$ cat src/rtl/target_search_locator_if.sv
// Search-result bus: grayscale pixel stream and arm request in, best-match position out.
// The producer (locator) uses the slave modport; the pixel source / overlay side uses master.
interface target_search_locator_if;
    logic        iDVAL;
    logic [9:0]  iGray;
    logic [12:0] iXposition;
    logic [12:0] iYposition;
    logic [9:0]  iTarget;
    logic        iStart;
    logic [12:0] oXresult;
    logic [12:0] oYresult;
    logic [9:0]  oBestErr;
    logic        oFinished;
    logic        oBusy;

    modport master (
        output iDVAL, iGray, iXposition, iYposition, iTarget, iStart,
        input  oXresult, oYresult, oBestErr, oFinished, oBusy
    );

    modport slave (
        input  iDVAL, iGray, iXposition, iYposition, iTarget, iStart,
        output oXresult, oYresult, oBestErr, oFinished, oBusy
    );
endinterface

$ cat src/rtl/target_search_locator.sv
// Finds the window pixel closest to the armed target intensity over one frame and reports
// its position as an offset from the window middle (input reg -> error -> compare -> DONE).
module target_search_locator #(
    parameter int H_START  = 100,
    parameter int V_START  = 50,
    parameter int SEARCH_W = 64,
    parameter int SEARCH_H = 48
) (
    input  logic                    iCLK,
    input  logic                    iRST,
    target_search_locator_if.slave  search
);

    localparam logic [12:0] X_LO  = 13'(H_START);
    localparam logic [12:0] X_HI  = 13'(H_START + SEARCH_W - 1);
    localparam logic [12:0] Y_LO  = 13'(V_START);
    localparam logic [12:0] Y_HI  = 13'(V_START + SEARCH_H - 1);
    localparam logic [12:0] X_OFF = 13'(H_START + SEARCH_W / 2);
    localparam logic [12:0] Y_OFF = 13'(V_START + SEARCH_H / 2);

    typedef enum logic [1:0] {IDLE, WAIT_SOF, SCAN, DONE} state_t;

    state_t      state;
    logic [9:0]  target;

    logic        r0Valid, r0Last;
    logic [9:0]  r0Gray;
    logic [12:0] r0X, r0Y;

    logic        s1Valid, s1Last;
    logic [9:0]  s1Err;
    logic [12:0] s1X, s1Y;

    logic        s2Last;
    logic        haveBest;
    logic [9:0]  bestErr;
    logic [12:0] bestX, bestY;

    logic        isSof, inWindow, take;
    logic [9:0]  errNext;

    always_comb begin
        isSof    = (search.iXposition == '0) && (search.iYposition == '0);
        inWindow = (search.iXposition >= X_LO) && (search.iXposition <= X_HI) &&
                   (search.iYposition >= Y_LO) && (search.iYposition <= Y_HI);
        // The SOF pixel is sampled on the same edge that enters SCAN.
        take     = search.iDVAL && inWindow &&
                   ((state == SCAN) || ((state == WAIT_SOF) && isSof));
        errNext  = (r0Gray >= target) ? (r0Gray - target) : (target - r0Gray);
    end

    always_ff @(posedge iCLK) begin
        if (iRST) begin
            state            <= IDLE;
            target           <= '0;
            r0Valid          <= 1'b0;
            r0Last           <= 1'b0;
            r0Gray           <= '0;
            r0X              <= '0;
            r0Y              <= '0;
            s1Valid          <= 1'b0;
            s1Last           <= 1'b0;
            s1Err            <= '0;
            s1X              <= '0;
            s1Y              <= '0;
            s2Last           <= 1'b0;
            haveBest         <= 1'b0;
            bestErr          <= '0;
            bestX            <= '0;
            bestY            <= '0;
            search.oXresult  <= '0;
            search.oYresult  <= '0;
            search.oBestErr  <= '0;
            search.oFinished <= 1'b0;
            search.oBusy     <= 1'b0;
        end else begin
            // Valid-tagged pipeline moves every cycle, so the drain needs no further data.
            r0Valid <= take;
            r0Gray  <= search.iGray;
            r0X     <= search.iXposition;
            r0Y     <= search.iYposition;
            r0Last  <= (search.iXposition == X_HI) && (search.iYposition == Y_HI);

            s1Valid <= r0Valid;
            s1Err   <= errNext;
            s1X     <= r0X;
            s1Y     <= r0Y;
            s1Last  <= r0Last;

            s2Last  <= s1Valid && s1Last;

            // Strict compare: ties keep the earliest pixel in raster order.
            if (s1Valid && (!haveBest || (s1Err < bestErr))) begin
                haveBest <= 1'b1;
                bestErr  <= s1Err;
                bestX    <= s1X;
                bestY    <= s1Y;
            end

            case (state)
                WAIT_SOF: if (search.iDVAL && isSof) state <= SCAN;
                SCAN: begin
                    if (s2Last) begin
                        state            <= DONE;
                        search.oXresult  <= bestX - X_OFF;
                        search.oYresult  <= bestY - Y_OFF;
                        search.oBestErr  <= bestErr;
                        search.oFinished <= 1'b1;
                        search.oBusy     <= 1'b0;
                    end
                end
                default: ;
            endcase

            if (search.iStart) begin
                state            <= WAIT_SOF;
                target           <= search.iTarget;
                r0Valid          <= 1'b0;
                s1Valid          <= 1'b0;
                s2Last           <= 1'b0;
                haveBest         <= 1'b0;
                search.oFinished <= 1'b0;
                search.oBusy     <= 1'b1;
            end
        end
    end

endmodule

$ cat src/flat_wrapper.sv
// flat-port wrapper written by rule: the top's interface ports become plain ports
module target_search_locator_flat 
#(
    parameter int H_START  = 100,
    parameter int V_START  = 50,
    parameter int SEARCH_W = 64,
    parameter int SEARCH_H = 48
)
  (iCLK, iRST, search_iDVAL, search_iGray, search_iXposition, search_iYposition, search_iTarget, search_iStart, search_oXresult, search_oYresult, search_oBestErr, search_oFinished, search_oBusy);
  target_search_locator_if search_i ();
  input  logic iCLK;
  input  logic iRST;
  input wire logic [$bits(search_i.iDVAL)-1:0] search_iDVAL;
  input wire logic [$bits(search_i.iGray)-1:0] search_iGray;
  input wire logic [$bits(search_i.iXposition)-1:0] search_iXposition;
  input wire logic [$bits(search_i.iYposition)-1:0] search_iYposition;
  input wire logic [$bits(search_i.iTarget)-1:0] search_iTarget;
  input wire logic [$bits(search_i.iStart)-1:0] search_iStart;
  output wire logic [$bits(search_i.oXresult)-1:0] search_oXresult;
  output wire logic [$bits(search_i.oYresult)-1:0] search_oYresult;
  output wire logic [$bits(search_i.oBestErr)-1:0] search_oBestErr;
  output wire logic [$bits(search_i.oFinished)-1:0] search_oFinished;
  output wire logic [$bits(search_i.oBusy)-1:0] search_oBusy;
  assign search_i.iDVAL = search_iDVAL;
  assign search_i.iGray = search_iGray;
  assign search_i.iXposition = search_iXposition;
  assign search_i.iYposition = search_iYposition;
  assign search_i.iTarget = search_iTarget;
  assign search_i.iStart = search_iStart;
  assign search_oXresult = search_i.oXresult;
  assign search_oYresult = search_i.oYresult;
  assign search_oBestErr = search_i.oBestErr;
  assign search_oFinished = search_i.oFinished;
  assign search_oBusy = search_i.oBusy;
  target_search_locator #(.H_START(H_START), .V_START(V_START), .SEARCH_W(SEARCH_W), .SEARCH_H(SEARCH_H)) u_core (.iCLK(iCLK), .iRST(iRST), .search(search_i));
endmodule
$ cat config.mk
export PLATFORM = ihp-sg13g2
export DESIGN_NAME = target_search_locator_flat
export DESIGN_NICKNAME = d
export VERILOG_FILES = /design/src/rtl/target_search_locator_if.sv /design/src/rtl/target_search_locator.sv /design/src/flat_wrapper.sv
export SDC_FILE = /design/constraint.sdc
export NUM_CORES = 1
export LEC_CHECK = 0
export ABC_AREA = 0
export BUFFER_PORTS_ARGS = -buffer_cell sg13g2_buf_4
export CAP_MARGIN = 20
export CORE_ASPECT_RATIO = 0.75
export CORE_MARGIN = 24
export CORE_UTILIZATION = 40
export DETAILED_ROUTE_END_ITERATION = 7
export SLEW_MARGIN = 0
export SYNTH_ARGS = -nofsm -noshare
export SYNTH_HDL_FRONTEND = slang
export SYNTH_SLANG_ARGS = --single-unit
$ cat constraint.sdc
create_clock -name iCLK -period 2 [get_ports iCLK]
set_input_delay 0.1 -clock iCLK [delete_from_list [all_inputs] [get_ports iCLK]]
set_output_delay 0.1 -clock iCLK [all_outputs]
set_load 0.02 [all_outputs]
$ cat ihp-sg13g2_excerpts/config.mk
# From ihp-sg13g2/config.mk (excerpt)
# The design's config.mk overrides what is set with ?=.
export DONT_USE_CELLS += \
sg13g2_lgcp_1 \
sg13g2_sighold \
sg13g2_slgcp_1 \
sg13g2_dfrbp_2
export MIN_ROUTING_LAYER    ?= Metal2
export MAX_ROUTING_LAYER    ?= Metal5
$ cat ihp-sg13g2_excerpts/tech.lef
# From ihp-sg13g2/lef/sg13g2_tech.lef (excerpt)
LAYER Metal2
  TYPE ROUTING ;
  DIRECTION VERTICAL ;
  PITCH 0.48 ;
  WIDTH 0.20 ;
END Metal2
LAYER Metal3
  TYPE ROUTING ;
  DIRECTION HORIZONTAL ;
  PITCH 0.42 ;
  WIDTH 0.20 ;
END Metal3
LAYER Metal4
  TYPE ROUTING ;
  DIRECTION VERTICAL ;
  PITCH 0.48 ;
  WIDTH 0.20 ;
END Metal4
LAYER Metal5
  TYPE ROUTING ;
  DIRECTION HORIZONTAL ;
  PITCH 0.42 ;
  WIDTH 0.20 ;
END Metal5
# From ihp-sg13g2/lef/sg13g2_stdcell.lef (excerpt)
SITE CoreSite
  CLASS CORE ;
  SIZE 0.48 BY 3.78 ;
END CoreSite
$ cat ihp-sg13g2_excerpts/setRC.tcl
# From ihp-sg13g2/setRC.tcl (excerpt)
# kohm/um and pF/um, for estimates until the routed wires are extracted.
set_layer_rc -layer Metal2 -resistance 2.53519E-03 -capacitance 1.69121E-04
set_layer_rc -layer Metal3 -resistance 1.54329E-03 -capacitance 1.82832E-04
set_layer_rc -layer Metal4 -resistance 6.31424E-04 -capacitance 1.66454E-04
set_layer_rc -layer Metal5 -resistance 6.84051E-04 -capacitance 8.57431E-05
set_wire_rc -signal -resistance 2.07259E-03 -capacitance 1.73072E-04
set_wire_rc -clock -resistance 2.48603E-03 -capacitance 1.44812E-04
$ cat ihp-sg13g2_excerpts/cells.lib
/* Parts of the Liberty data used for synthesis and timing (excerpt, values as in the source).
   Cells: for some kinds of gate, the type with the most instances after synthesis (run 1). It also
   covers part of the worst setup path after layout (run 1). Some of that path's arcs have their
   delay table, with only the index points near the path's slews and loads. Of an arc's conditions,
   only those that set its delay on the path are kept. Other cells, attributes and tables are
   omitted. */
/* ihp-sg13g2/lib/sg13g2_stdcell_typ_1p20V_25C.lib */
library (sg13g2_stdcell_typ_1p20V_25C) {
  delay_model : table_lookup;
  capacitive_load_unit (1,pf);
  leakage_power_unit : "1pW";
  time_unit : "1ns";
  voltage_unit : "1V";
  nom_temperature : 25;
  nom_voltage : 1.2;
  operating_conditions (sg13g2_stdcell_typ_1p20V_25C) {
    process : 1;
    temperature : 25;
    voltage : 1.2;
  }
  lu_table_template (TIMING_DELAY_7x7ds1) {
    variable_1 : input_net_transition;
    variable_2 : total_output_net_capacitance;
  }
  cell (sg13g2_a21oi_1) {
    area : 9.072;
    cell_leakage_power : 114.477;
    pin (Y) {
      direction : "output";
      function : "!((A1*A2)+B1)";
      max_capacitance : 0.3;
    }
    pin (A1) {
      direction : "input";
      capacitance : 0.00301392;
    }
    pin (A2) {
      direction : "input";
      capacitance : 0.00304949;
    }
    pin (B1) {
      direction : "input";
      capacitance : 0.00287829;
    }
  }
  cell (sg13g2_a21oi_2) {
    area : 14.5152;
    pin (Y) {
      direction : "output";
      function : "!((A1*A2)+B1)";
      max_capacitance : 0.6;
      timing () {
        related_pin : "A1";
        timing_sense : negative_unate;
        timing_type : combinational;
        cell_fall (TIMING_DELAY_7x7ds1) {
          index_1 ("0.174, 0.3294");
          index_2 ("0.001, 0.0468, 0.078");
          values ( \
            "0.0806653, 0.212489, 0.280869", \
            "0.103948, 0.270867, 0.350547" \
          );
        }
      }
    }
    pin (A1) {
      direction : "input";
      capacitance : 0.00581304;
    }
    pin (A2) {
      direction : "input";
      capacitance : 0.00608028;
    }
    pin (B1) {
      direction : "input";
      capacitance : 0.00564011;
    }
  }
  cell (sg13g2_dfrbpq_1) {
    area : 48.9888;
    cell_leakage_power : 510.516;
    pin (Q) {
      direction : "output";
      function : "IQ";
      max_capacitance : 0.3;
      timing () {
        related_pin : "CLK";
        timing_sense : non_unate;
        timing_type : rising_edge;
        cell_rise (TIMING_DELAY_7x7ds1) {
          index_1 ("0.0186, 0.0966, 0.174");
          index_2 ("0.001, 0.0234, 0.039");
          values ( \
            "0.156312, 0.221556, 0.264872", \
            "0.193883, 0.259702, 0.303134", \
            "0.219552, 0.28525, 0.328671" \
          );
        }
      }
    }
    pin (CLK) {
      direction : "input";
      capacitance : 0.00276968;
    }
    pin (D) {
      direction : "input";
      capacitance : 0.00141962;
    }
    pin (RESET_B) {
      direction : "input";
      capacitance : 0.00508666;
    }
    ff (IQ,IQN) {
      clear : "RESET_B'";
      clocked_on : "CLK";
      next_state : "D";
    }
  }
  cell (sg13g2_mux2_1) {
    area : 18.144;
    pin (X) {
      direction : "output";
      function : "(!S*A0)+(S*A1)";
      max_capacitance : 0.3;
      timing () {
        related_pin : "S";
        timing_sense : negative_unate;
        timing_type : combinational;
        when : "(A0 * !A1)";
        cell_fall (TIMING_DELAY_7x7ds1) {
          index_1 ("0.3294, 0.6408");
          index_2 ("0.001, 0.0234");
          values ( \
            "0.223782, 0.289763", \
            "0.268417, 0.334422" \
          );
        }
      }
    }
    pin (A0) {
      direction : "input";
      capacitance : 0.00278055;
    }
    pin (A1) {
      direction : "input";
      capacitance : 0.00288461;
    }
    pin (S) {
      direction : "input";
      capacitance : 0.00505031;
    }
  }
  cell (sg13g2_nand2_1) {
    area : 7.2576;
    cell_leakage_power : 81.2456;
    pin (Y) {
      direction : "output";
      function : "!(A*B)";
      max_capacitance : 0.3;
    }
    pin (A) {
      direction : "input";
      capacitance : 0.00288593;
    }
    pin (B) {
      direction : "input";
      capacitance : 0.00297812;
    }
  }
  cell (sg13g2_nor2b_1) {
    area : 9.072;
    cell_leakage_power : 130.258;
    pin (Y) {
      direction : "output";
      function : "!(A+!B_N)";
      max_capacitance : 0.3;
      timing () {
        related_pin : "B_N";
        timing_sense : positive_unate;
        timing_type : combinational;
        cell_rise (TIMING_DELAY_7x7ds1) {
          index_1 ("0.0186, 0.0966, 0.174");
          index_2 ("0.0234, 0.039, 0.0648");
          values ( \
            "0.203199, 0.292994, 0.441362", \
            "0.236985, 0.327056, 0.475574", \
            "0.258726, 0.348764, 0.49739" \
          );
        }
      }
    }
    pin (A) {
      direction : "input";
      capacitance : 0.00292348;
    }
    pin (B_N) {
      direction : "input";
      capacitance : 0.00226593;
    }
  }
  cell (sg13g2_nor3_2) {
    area : 16.3296;
    pin (Y) {
      direction : "output";
      function : "!(A+B+C)";
      max_capacitance : 0.6;
      timing () {
        related_pin : "C";
        timing_sense : negative_unate;
        timing_type : combinational;
        cell_rise (TIMING_DELAY_7x7ds1) {
          index_1 ("0.0186, 0.0966, 0.174");
          index_2 ("0.001, 0.0468, 0.078, 0.1296");
          values ( \
            "0.0462979, 0.253526, 0.390759, 0.617562", \
            "0.0695274, 0.282839, 0.420789, 0.648393", \
            "0.0837911, 0.313448, 0.451341, 0.678827" \
          );
        }
      }
    }
    pin (A) {
      direction : "input";
      capacitance : 0.00575969;
    }
    pin (B) {
      direction : "input";
      capacitance : 0.0057518;
    }
    pin (C) {
      direction : "input";
      capacitance : 0.00557185;
    }
  }
  cell (sg13g2_o21ai_1) {
    area : 9.072;
    pin (Y) {
      direction : "output";
      function : "!((A1+A2)*B1)";
      max_capacitance : 0.3;
      timing () {
        related_pin : "A2";
        timing_sense : negative_unate;
        timing_type : combinational;
        cell_rise (TIMING_DELAY_7x7ds1) {
          index_1 ("0.0186, 0.0966");
          index_2 ("0.001, 0.0234, 0.039");
          values ( \
            "0.0584838, 0.216364, 0.323736", \
            "0.0878974, 0.251992, 0.359716" \
          );
        }
      }
    }
    pin (A1) {
      direction : "input";
      capacitance : 0.00337155;
    }
    pin (A2) {
      direction : "input";
      capacitance : 0.0033406;
    }
    pin (B1) {
      direction : "input";
      capacitance : 0.00320963;
    }
  }
}
* The excerpt's cells in the synthesized netlist (run 1) *
cells by type
  cell type                      number  area of all instances (um^2)
  dfrbpq_1                       164     8,034.2
  a21oi_1                        112     1,016.1
  nor2b_1                        91      825.6
  nand2_1                        79      573.4
  o21ai_1                        77      698.5
  mux2_1                         15      272.2
  nor3_2                         1       16.3
  a21oi_2                        1       14.5
  types not in the excerpt (30)  258     2,625.4
  total                          798     14,076.1

* Cell delays on the worst setup path of the routed design (run 1) *
Loads are pin plus wire capacitance. Wire resistance can move a delay away from a plain table lookup.

launch
  path kind = register to register
  clock arrival at the launching flip-flop = 0.3638 ns

arc by arc
  cell type  arc     edges       input wire delay (ns)  input slew (ns)  load capacitance (pF)  cell delay (ns)
  dfrbpq_1   CLK->Q  rise->rise  0.0000                 0.0230           0.0169                 0.2048
  nor2b_1    B_N->Y  rise->rise  0.0001                 0.0767           0.0337                 0.2875
  o21ai_1    A1->Y   rise->fall  0.0003                 0.2874           0.0036                 0.1214
  o21ai_1    A2->Y   fall->rise  0.0000                 0.0723           0.0223                 0.2326
  a21oi_2    A1->Y   rise->fall  0.0003                 0.2471           0.0110                 0.1239
  nor3_2     C->Y    fall->rise  0.0001                 0.0854           0.0568                 0.3222
  mux2_1     S->X    rise->fall  0.0009                 0.3766           0.0073                 0.2492
  mux2_1     S->X    fall->rise  0.0001                 0.0473           0.0032                 0.1345

end of the path
  arrival = 2.0418 ns
  data required time = 2.2472 ns
  path slack = 0.2054 ns

==> flow_summary_export.csv, run 1 <==
group,metric,value,unit
outcome,status,"finished with violations",
outcome,violations,"max-fanout violations",
layout,final_cell_mix,"dfrbpq_1 (164), tiehi (164), a21oi_1 (112)",
timing,period_minus_slack,1.79,ns
route,vias,6149,
critical_path,cp.required,2.25,ns
critical_path,reg2reg_slack,0.21,ns
logic_synthesis,syn-cell-area,0.0141,mm^2
cts,insertion_delay,0.37,ns
place,dpl.cell_count,1052,
timing,fmax,557,MHz
die,initial_core_util,0.410,
critical_path,crit_family,"simple AND/OR/NAND/NOR gates",
layout,nNetsFinal,1207,
die,die_h,210,um
worst_hold_path,hold_depth,4,
timing,setup-tns-final,0,ns
route,drt-total-wl,25500,um
place,port_buffers,87,
place,place_area,0.0163,mm^2
place,gp_congestion,0.498,
route,first_pass_iters,5,
logic_synthesis,synthFlopType,"dfrbpq_1",
critical_path,r2r-start,"u_core.target[2]",
die,die_x,265,um
route,routed_via_density,5.31,
power,pwr_density_cell,453,mW/mm^2
logic_synthesis,ys_seq_area_frac,0.571,
power,peakVddDrop,6400,uV
layout,diodes,0,
critical_path,path_class,"flip-flop to flip-flop",
critical_path,cp-start-kind,"flip-flop",
route,ant_nets,0,
cts,ctsLongestPathBuffers,3,
timing,setup_violations,0,
layout,fin_area,0.0187,mm^2
layout,fin_util,0.545,
cts,htree_num_levels,5,
logic_synthesis,ys_warn_count,1,
global_routing,grt_max_degree,17,
timing,finClkSkew,0.00759,ns
cts,cts_tree,"built",
critical_path,cp.arrival,2.04,ns
global_routing,track_usage,0.0629,
logic_synthesis,synth_cell_types,38,
layout,syn2layout_area_growth,33.1,%
timing,slew_violations,0,
critical_path,reg2regPathDepth,7,
cts,cts_buffers,49,
cts,clk_pin_slew,0.02,ns
layout,fin_cells,1159,
place,hpwl,19600,um
die,taps,0,
critical_path,cp-end-kind,"flip-flop",
route,drtIter0Drc,201,
global_routing,antenna_found_initial,0,
timing,rsz0062_at_grt,"false",
timing,drv_fanout,1,
die,core.rowCount,42,
logic_synthesis,synthCells,798,
worst_hold_path,min_path_type,"input port to flip-flop",
die,dieArea,0.0557,mm^2
critical_path,crit_path_cell_trace,"nor2b_1, o21ai_1, o21ai_1, a21oi_2, nor3_2, mux2_1, mux2_1",
timing,holdWs,0.0371,ns
critical_path,rr_endpoint,"u_core.s1Err[5]",
timing,tightest_slew,0.377,ns
global_routing,grt_pass1_wl,41300,um
cts,postCtsSetupBuffers,0,
layout,drive_gt1_frac,0.126,
logic_synthesis,postSynthAreaPerCell,17.6,um^2
die,coreArea,0.0344,mm^2
route,wl_per_cell,22.0,um
critical_path,slowest_delay,0.32,ns
global_routing,grt_pass1_vias,6582,
cts,cts_resized,0,
global_routing,grt.overflow.total,0,
cts,cts-root-buf,"buf_8",
route,post-route-drc-count,0,
worst_hold_path,min_to,"u_core.target[1]",
critical_path,crit_slowest_cell,"nor3_2",
worst_hold_path,min_from,"search_iStart",
timing,fin_crit_sh,0.897,
logic_synthesis,synth-seq-cells,164,
flow_run,drv_cap,0,
timing,slew_headroom,0.850,
die,io_pins,88,
timing,finalHoldViolations,0,
critical_path,crit_fanout,8,
power,cellLeakagePower,1100,nW
cts,cts_sinks,164,
critical_path,path_buf_inv,0,
[synthesized netlist by cell type, types with 2 or more instances]
| cell type | n | area (um^2) |
|---|---|---|
| nor2b_1 | 91 | 826 |
| mux2_1 | 15 | 272 |
| nand2b_2 | 2 | 29.0 |
| dfrbpq_1 | 164 | 8030 |
| buf_16 | 3 | 136 |
| nand2_1 | 79 | 573 |
| buf_1 | 41 | 298 |
| o21ai_1 | 77 | 699 |
| a21o_1 | 5 | 63.5 |
| nand3b_1 | 3 | 38.1 |
| nand3_1 | 43 | 390 |
| buf_4 | 4 | 58.1 |
| or2_1 | 4 | 36.3 |
| nand4_1 | 3 | 32.7 |
| nor4_1 | 6 | 65.3 |
| xnor2_1 | 15 | 218 |
| inv_1 | 17 | 92.5 |
| and2_1 | 9 | 81.6 |
| buf_8 | 4 | 94.3 |
| a21oi_1 | 112 | 1020 |
| nor2_1 | 29 | 210 |
| and3_1 | 3 | 38.1 |
| nor4_2 | 2 | 43.5 |
| xor2_1 | 7 | 102 |
| nand2b_1 | 28 | 254 |
| buf_2 | 3 | 27.2 |
| a221oi_1 | 7 | 102 |
| nor3_1 | 12 | 109 |
[sequential cells by signal, summed over array words and instances (netlist names), 2 cells and up]
| register | count |
|---|---|
| u_core.bestX | 13 |
| u_core.bestY | 13 |
| u_core.r0X | 13 |
| u_core.r0Y | 13 |
| u_core.s1X | 13 |
| u_core.s1Y | 13 |
| u_core.search.oXresult | 13 |
| u_core.search.oYresult | 13 |
| u_core.bestErr | 10 |
| u_core.r0Gray | 10 |
| u_core.s1Err | 10 |
| u_core.search.oBestErr | 10 |
| u_core.target | 10 |
| u_core.state | 2 |
[timing repair]
| action | CTS | global route |
|---|---|---|
| hold buffers | 54 | 0 |
| hold endpoints to repair | 50 | 0 |
| setup endpoints to repair | 0 | 0 |
[worst min-delay path, cell delays in order]
cell and delay [ns]:
buf_4 0.08, inv_1 0.08, nand2_1 0.05, a21oi_1 0.05
[logic make-up (layout without fill, tap and decap cells)]
| logic type | after synthesis | after routing | share of synthesized area |
|---|---|---|---|
| AND/OR/NAND/NOR | 320 | 320 | 0.200 |
| AO/OA/AOI/OAI | 202 | 202 | 0.135 |
| flip-flops | 164 | 164 | 0.571 |
| buffers and inverters | 74 | 272 | 0.0525 |
| XOR/XNOR | 22 | 22 | 0.0227 |
| multiplexers | 15 | 15 | 0.0193 |
| other | 1 | 164 | 0.000516 |
[final cells by class]
cell class,count,area (um^2)
Clock buffer,49,1500
Clock inverter,4,21.8
Fill cell,1893,15600
Inverter,18,111
Multi-Input combinational cell,559,5300
Sequential cell,164,8030
Tie cell,164,1190
Timing Repair Buffer,201,2580
[through the flow]
| stage | power [mW] | worst slack [ns] |
|---|---|---|
| final | 8.49 | 0.205 |
| after global routing | 8.75 | 0.113 |
| after CTS | 8.54 | 0.251 |
| after detailed placement | 5.01 | 0.266 |
| after global placement | 5.01 | 0.328 |
| after floorplan | 4.91 | 0.581 |
[per-layer routing]
layer | track usage | vias up | routed length [um]
Metal5 | 0 | - | 0
Metal4 | 0 | 0 | 192
Metal3 | 0.116 | 50 | 12700
Metal2 | 0.137 | 2711 | 12600
Metal1 | - | 3388 | -
[power by group]
part	switching [mW]	internal (mW)
registers	0.0374	4.55
clock network	1.06	2.38
logic	0.212	0.251
[how the worst max path moves through the flow]
stage                      from              end  slack, ns  cells after the start
3_5_place_dp   u_core.target[2]  u_core.s1Err[5]       0.27                      7
6_report       u_core.target[2]  u_core.s1Err[5]       0.21                      7
2_1_floorplan  u_core.r0Gray[5]  u_core.s1Err[2]       0.58                      9
5_1_grt        u_core.target[2]  u_core.s1Err[5]       0.11                      7
3_3_place_gp   u_core.target[2]  u_core.s1Err[5]       0.33                      7
4_1_cts        u_core.target[2]  u_core.s1Err[5]       0.25                      7
Power figures use the tool's default switching activity.
==> run 2: changes to the inputs <==
==> constraint.sdc (replaced) <==
create_clock -name iCLK -period 1.9 [get_ports iCLK]
set_input_delay 0.095 -clock iCLK [delete_from_list [all_inputs] [get_ports iCLK]]
set_output_delay 0.095 -clock iCLK [all_outputs]
set_load 0.02 [all_outputs]
==> run 2 against run 1 <==
Effect of this change:
- the flow still finishes with violations (max-fanout violations)
- clock skew up 0.0050 ns
- sequential cell count unchanged
- global-route usage barely moved
- sequential share of layout area shrank 0.054 points
- non-clock buffer count up 1
- clock power increased by 5%
- critical path depth is 1 higher
- register-to-register slack lost 0.07 ns
- fmax increased by 2.0%
- power grew 5.3%
- sequential power is 5.2% higher
- hold slack got worse by 0.019 ns
- critical path type unchanged
- critical endpoint is now u_core.s1Err[2]
- largest cell class unchanged
- largest power group unchanged
- highest routed layer unchanged
==> flow_summary_export.csv, run 2 (synthesized netlist as in run 1, its figures left out) <==
group,metric,value,unit
route,wl_per_cell,22.4,um
die,dieArea,0.0557,mm^2
die,taps,0,
timing,rsz0062_at_grt,"false",
critical_path,cp.required,2.14,ns
global_routing,grt_pass1_vias,6523,
critical_path,cp-startpoint,"u_core.target[2]",
die,core.rowCount,42,
place,place_area,0.0163,mm^2
global_routing,grt_max_degree,17,
layout,final_cell_mix,"dfrbpq_1 (164), tiehi (164), a21oi_1 (112)",
critical_path,cp-start-kind,"flip-flop",
die,coreArea,0.0344,mm^2
timing,slew_headroom,0.873,
timing,holdWs,0.0179,ns
power,p_clk_frac,0.405,
cts,cts_buffers,49,
cts,htree_num_levels,5,
route,first_pass_iters,4,
worst_hold_path,min_from,"iRST",
timing,period_minus_slack,1.76,ns
die,die_h,210,um
power,netSwitchingFraction,0.155,
place,hpwl,19900,um
timing,fin_crit_sh,0.926,
cts,clk_pin_slew,0.03,ns
layout,fillers,1881,
layout,drive_gt1_frac,0.125,
layout,syn2layout_area_growth,33.3,%
route,wl_metal3,12600,um
flow_run,drv_cap,0,
global_routing,grt_pass1_wl,41100,um
outcome,status,"finished with violations",
power,p_switching,1.38,mW
die,initial_core_util,0.410,
route,wl_metal2,12900,um
place,port_buffers,87,
power,pwr_density_cell,476,mW/mm^2
cts,cts_resized,0,
layout,fin_area,0.0188,mm^2
timing,finClkSkew,0.0126,ns
critical_path,crit_fanout,8,
power,p_int,7.55,mW
place,dpl.cell_count,1051,
critical_path,r2r-start,"u_core.target[2]",
cts,cts_sinks,164,
route,drt-total-wl,26000,um
route,metal4WireLength,456,um
power,peakVddDrop,9030,uV
critical_path,path_buf_inv,1,
power,cellLeakagePower,1100,nW
die,die_x,265,um
route,drtIter0Drc,204,
critical_path,cp.arrival,2.00,ns
global_routing,antenna_found_initial,0,
critical_path,cp-end-kind,"flip-flop",
layout,fin_util,0.546,
power,power.total,8.94,mW
critical_path,crit_family,"compound AO/OA/AOI/OAI gates",
worst_hold_path,min_path_type,"input port to flip-flop",
power,p_seq_frac,0.540,
route,post-route-drc-count,0,
layout,fin_cells,1160,
critical_path,slowest_delay,0.29,ns
die,io_pins,88,
power,p_comb_frac,0.055,
outcome,violations,"max-fanout violations",
global_routing,grt.overflow.total,0,
timing,drv_fanout,1,
critical_path,crit_path_cell_trace,"nor2b_1, o21ai_1, o21ai_1, a21oi_2, nor3_2, buf_1, mux2_1, mux2_1",
layout,nNetsFinal,1208,
route,ant_nets,0,
cts,cts_tree,"built",
layout,diodes,0,
cts,cts-root-buf,"buf_8",
critical_path,crit_slowest_cell,"nor2b_1",
place,pre_cts_ws,0.175,ns
timing,fmax,568,MHz
place,gp_congestion,0.497,
timing,setup-tns-final,0,ns
route,routed_via_density,5.26,
timing,fin_ws,0.140,ns
timing,slew_violations,0,
route,vias,6102,
timing,tightest_slew,0.319,ns
timing,finalHoldViolations,0,
cts,insertion_delay,0.37,ns
timing,setup_violations,0,
critical_path,path_class,"flip-flop to flip-flop",
global_routing,track_usage,0.0627,
cts,ctsLongestPathBuffers,3,
-- run 2: changes by cell type in the layout (fill, tap and decap cells not counted) --
cell           delta
buf_2             -1
dlygate4sd3_1     +2
-- run 2: cell type report --
class / count / area (um^2) / share of cell area
Sequential cell: 164 / 8030 / 0.428
Clock buffer: 49 / 1500 / 0.0802
Inverter: 18 / 111 / 0.00590
Clock inverter: 4 / 21.8 / 0.00116
Timing Repair Buffer: 202 / 2610 / 0.139
Multi-Input combinational cell: 559 / 5300 / 0.282
Tie cell: 164 / 1190 / 0.0634
-- run 2: power by group through the flow --
stage / Clock [mW] / Sequential [mW] / Combinational (mW)
2_1_floorplan: 0 / 4.85 / 0.322
3_3_place_gp: 0 / 4.86 / 0.413
3_5_place_dp: 0 / 4.86 / 0.417
4_1_cts: 3.67 / 4.83 / 0.488
5_1_grt: 3.82 / 4.83 / 0.542
6_report: 3.62 / 4.83 / 0.493
-- run 2: worst paths after layout --
path                                    endpoint  slack, ns  depth (start not counted)
worst max register to register   u_core.s1Err[2]       0.14                          8
worst max-delay path             u_core.s1Err[2]       0.14                          8
worst min register to register     u_core.s1Y[2]       0.25                          1
worst min-delay path            u_core.r0Gray[7]       0.02                          3
-- run 2: tightest hold or removal path, delay by kind of cell --
kind / cells / cell delay (ns)
buf+inv: 2 / 0.20
simple gates: 1 / 0.05
-- run 2: timing repair --
item | in CTS | in global routing
endpoints found under the hold margin | 50 | 0
setup buffers | 0 | 0
hold buffers | 56 | 0
-- run 2: layer usage --
metal / part of all wire / vias up / track usage
Metal4: 0.018 / 0 / 0.000538
Metal3: 0.49 / 80 / 0.114
Metal1: - / 3396 / -
Metal2: 0.50 / 2626 / 0.138
Metal5: 0 / - / 0
==> run 3: changes to the inputs <==
==> constraint.sdc (replaced) <==
create_clock -name iCLK -period 1.8 [get_ports iCLK]
set_input_delay 0.09 -clock iCLK [delete_from_list [all_inputs] [get_ports iCLK]]
set_output_delay 0.09 -clock iCLK [all_outputs]
set_load 0.02 [all_outputs]
==> run 3 against run 2 <==
Effect of this change:
- the flow still finishes with violations (max-fanout violations)
- worst setup slack got worse by 0.0075 ns
- highest routed layer unchanged
- sequential power up 5.6%
- largest power group unchanged
- non-clock buffer count grew 4
- core utilization up 0.10 points
- via count rose by 0.25%
- hold slack better by 0.051 ns
- clock skew is 0.0081 ns higher
==> flow_summary_export.csv, run 3 (synthesized netlist as in run 1, its figures left out) <==
group,metric,value,unit
place,port_buffers,87,
place,place_area,0.0164,mm^2
critical_path,cp.arrival,1.91,ns
cts,ctsLongestPathBuffers,3,
critical_path,reg2reg_slack,0.16,ns
die,initial_core_util,0.410,
worst_hold_path,min_path_type,"input port to flip-flop",
critical_path,crit_slowest_cell,"dlygate4sd3_1",
flow_run,drv_cap,0,
global_routing,antenna_found_initial,0,
timing,setup-tns-final,0,ns
power,p_int,7.98,mW
route,drtIter0Drc,208,
critical_path,path_buf_inv,6,
outcome,violations,"max-fanout violations",
die,io_pins,88,
die,die_h,210,um
cts,postCtsSetupBuffers,0,
cts,cts_sinks,164,
power,p_clk_frac,0.405,
place,hpwl,19800,um
route,post-route-drc-count,0,
layout,nNetsFinal,1212,
die,die_x,265,um
timing,setup_violations,0,
route,wl_per_cell,21.9,um
critical_path,rr_endpoint,"u_core.s1Err[2]",
global_routing,grt_max_degree,17,
place,gp_congestion,0.496,
route,routed_via_density,5.26,
power,cellLeakagePower,1100,nW
timing,tightest_slew,0.367,ns
route,wl_metal3,12700,um
timing,drv_fanout,1,
layout,syn2layout_area_growth,33.5,%
critical_path,crit_path_cell_trace,"dlygate4sd3_1, buf_4, buf_1, buf_2, nor2b_1, nand3_1, dlygate4sd3_1, nor3_1, dlygate4sd3_1",
power,peakVddDrop,4250,uV
power,pwr_density_cell,502,mW/mm^2
global_routing,grt_pass1_wl,40800,um
layout,final_cell_mix,"dfrbpq_1 (164), tiehi (164), a21oi_1 (112)",
critical_path,cp.required,2.04,ns
route,dr.max_layer_used,"Metal4",
critical_path,reg2regPathDepth,8,
timing,finClkSkew,0.0207,ns
route,ant_nets,0,
cts,cts-root-buf,"buf_8",
cts,clk_pin_slew,0.03,ns
power,p_switching,1.45,mW
die,taps,0,
power,p_comb_frac,0.055,
route,drt-total-wl,25500,um
critical_path,cp-end-kind,"flip-flop",
die,dieArea,0.0557,mm^2
layout,diodes,0,
critical_path,path_class,"input port to flip-flop",
timing,fin_crit_sh,0.926,
layout,drive_gt1_frac,0.127,
critical_path,slowest_delay,0.40,ns
timing,finalHoldViolations,0,
die,coreArea,0.0344,mm^2
worst_hold_path,min_to,"u_core.target[6]",
worst_hold_path,hold_depth,4,
worst_hold_path,min_from,"search_iStart",
global_routing,grt_pass1_vias,6619,
critical_path,crit_top_cell,"dlygate4sd3_1",
timing,rsz0062_at_grt,"false",
timing,slew_headroom,0.854,
timing,period_minus_slack,1.67,ns
layout,fin_util,0.547,
power,p_seq_frac,0.540,
critical_path,crit_fanout,8,
route,vias,6117,
route,wl_metal2,12600,um
route,first_pass_iters,4,
layout,fin_area,0.0188,mm^2
route,metal4WireLength,275,um
critical_path,crit_family,"buffers and inverters",
critical_path,r2r-start,"u_core.target[2]",
global_routing,grt.overflow.total,0,
outcome,status,"finished with violations",
power,netSwitchingFraction,0.154,
cts,cts_buffers,49,
timing,slew_violations,0,
power,power.total,9.43,mW
cts,insertion_delay,0.38,ns
global_routing,track_usage,0.0621,
timing,fmax,600,MHz
critical_path,cp-start-kind,"input port",
cts,htree_num_levels,5,
cts,cts_tree,"built",
die,core.rowCount,42,
[run 3: cell types whose count changed in the layout (fill, tap and decap cells not counted)]
| cell | change |
|---|---|
| buf_1 | +1 |
| buf_2 | +3 |
[run 3: area by class of cell]
class | instances | area (um^2)
flip-flops and latches | 164 | 8030
clock inverters | 4 | 21.8
fillers | 1858 | 15600
repair buffers | 206 | 2640
clock buffers | 49 | 1500
multi-input cells | 559 | 5300
tie cells | 164 | 1190
inverters | 18 | 111
[run 3: per-stage QoR]
stage	hold slack, ns	std cells	setup slack [ns]
2_1_floorplan	0.178	961	0.381
3_3_place_gp	0.244	1055	0.243
3_5_place_dp	0.246	1055	0.194
4_1_cts	0.0625	1164	0.157
5_1_grt	0.102	1164	0.0172
6_report	0.0691	1164	0.132
[run 3: worst max path at each step]
stage,from,endpoint,slack [ns],cells after the start
6_report,iRST,u_core.r0Last,0.13,9
5_1_grt,iRST,u_core.r0Last,0.02,9
4_1_cts,search_iYposition[11],u_core.r0Valid,0.16,9
3_5_place_dp,u_core.target[2],u_core.s1Err[4],0.19,8
3_3_place_gp,u_core.target[2],u_core.s1Err[6],0.24,8
2_1_floorplan,u_core.r0Gray[5],u_core.s1Err[2],0.38,9
[run 3: tightest hold or removal path, delay by kind of cell]
| family | cells | cell delay (ns) |
|---|---|---|
| compound gates | 1 | 0.06 |
| simple gates | 1 | 0.05 |
| buf+inv | 2 | 0.19 |
[run 3: routing by layer]
layer	vias to the layer above	track usage
Metal2	2670	0.136
Metal5	-	0
Metal4	0	0
Metal3	52	0.114
Metal1	3395	-
[run 3: power groups by stage]
| stage | Sequential [mW] | Combinational [mW] | Clock, mW |
|---|---|---|---|
| floorplan | 5.12 | 0.340 | 0 |
| global placement | 5.13 | 0.435 | 0 |
| detailed placement | 5.13 | 0.436 | 0 |
| CTS | 5.10 | 0.510 | 3.87 |
| global route | 5.10 | 0.567 | 4.04 |
| finish | 5.10 | 0.517 | 3.82 |
[run 3: repair_timing]
item,in CTS,in global routing
hold endpoints to repair,50,0
resized for setup,0,1
setup endpoints to repair,0,1
hold buffers,56,0
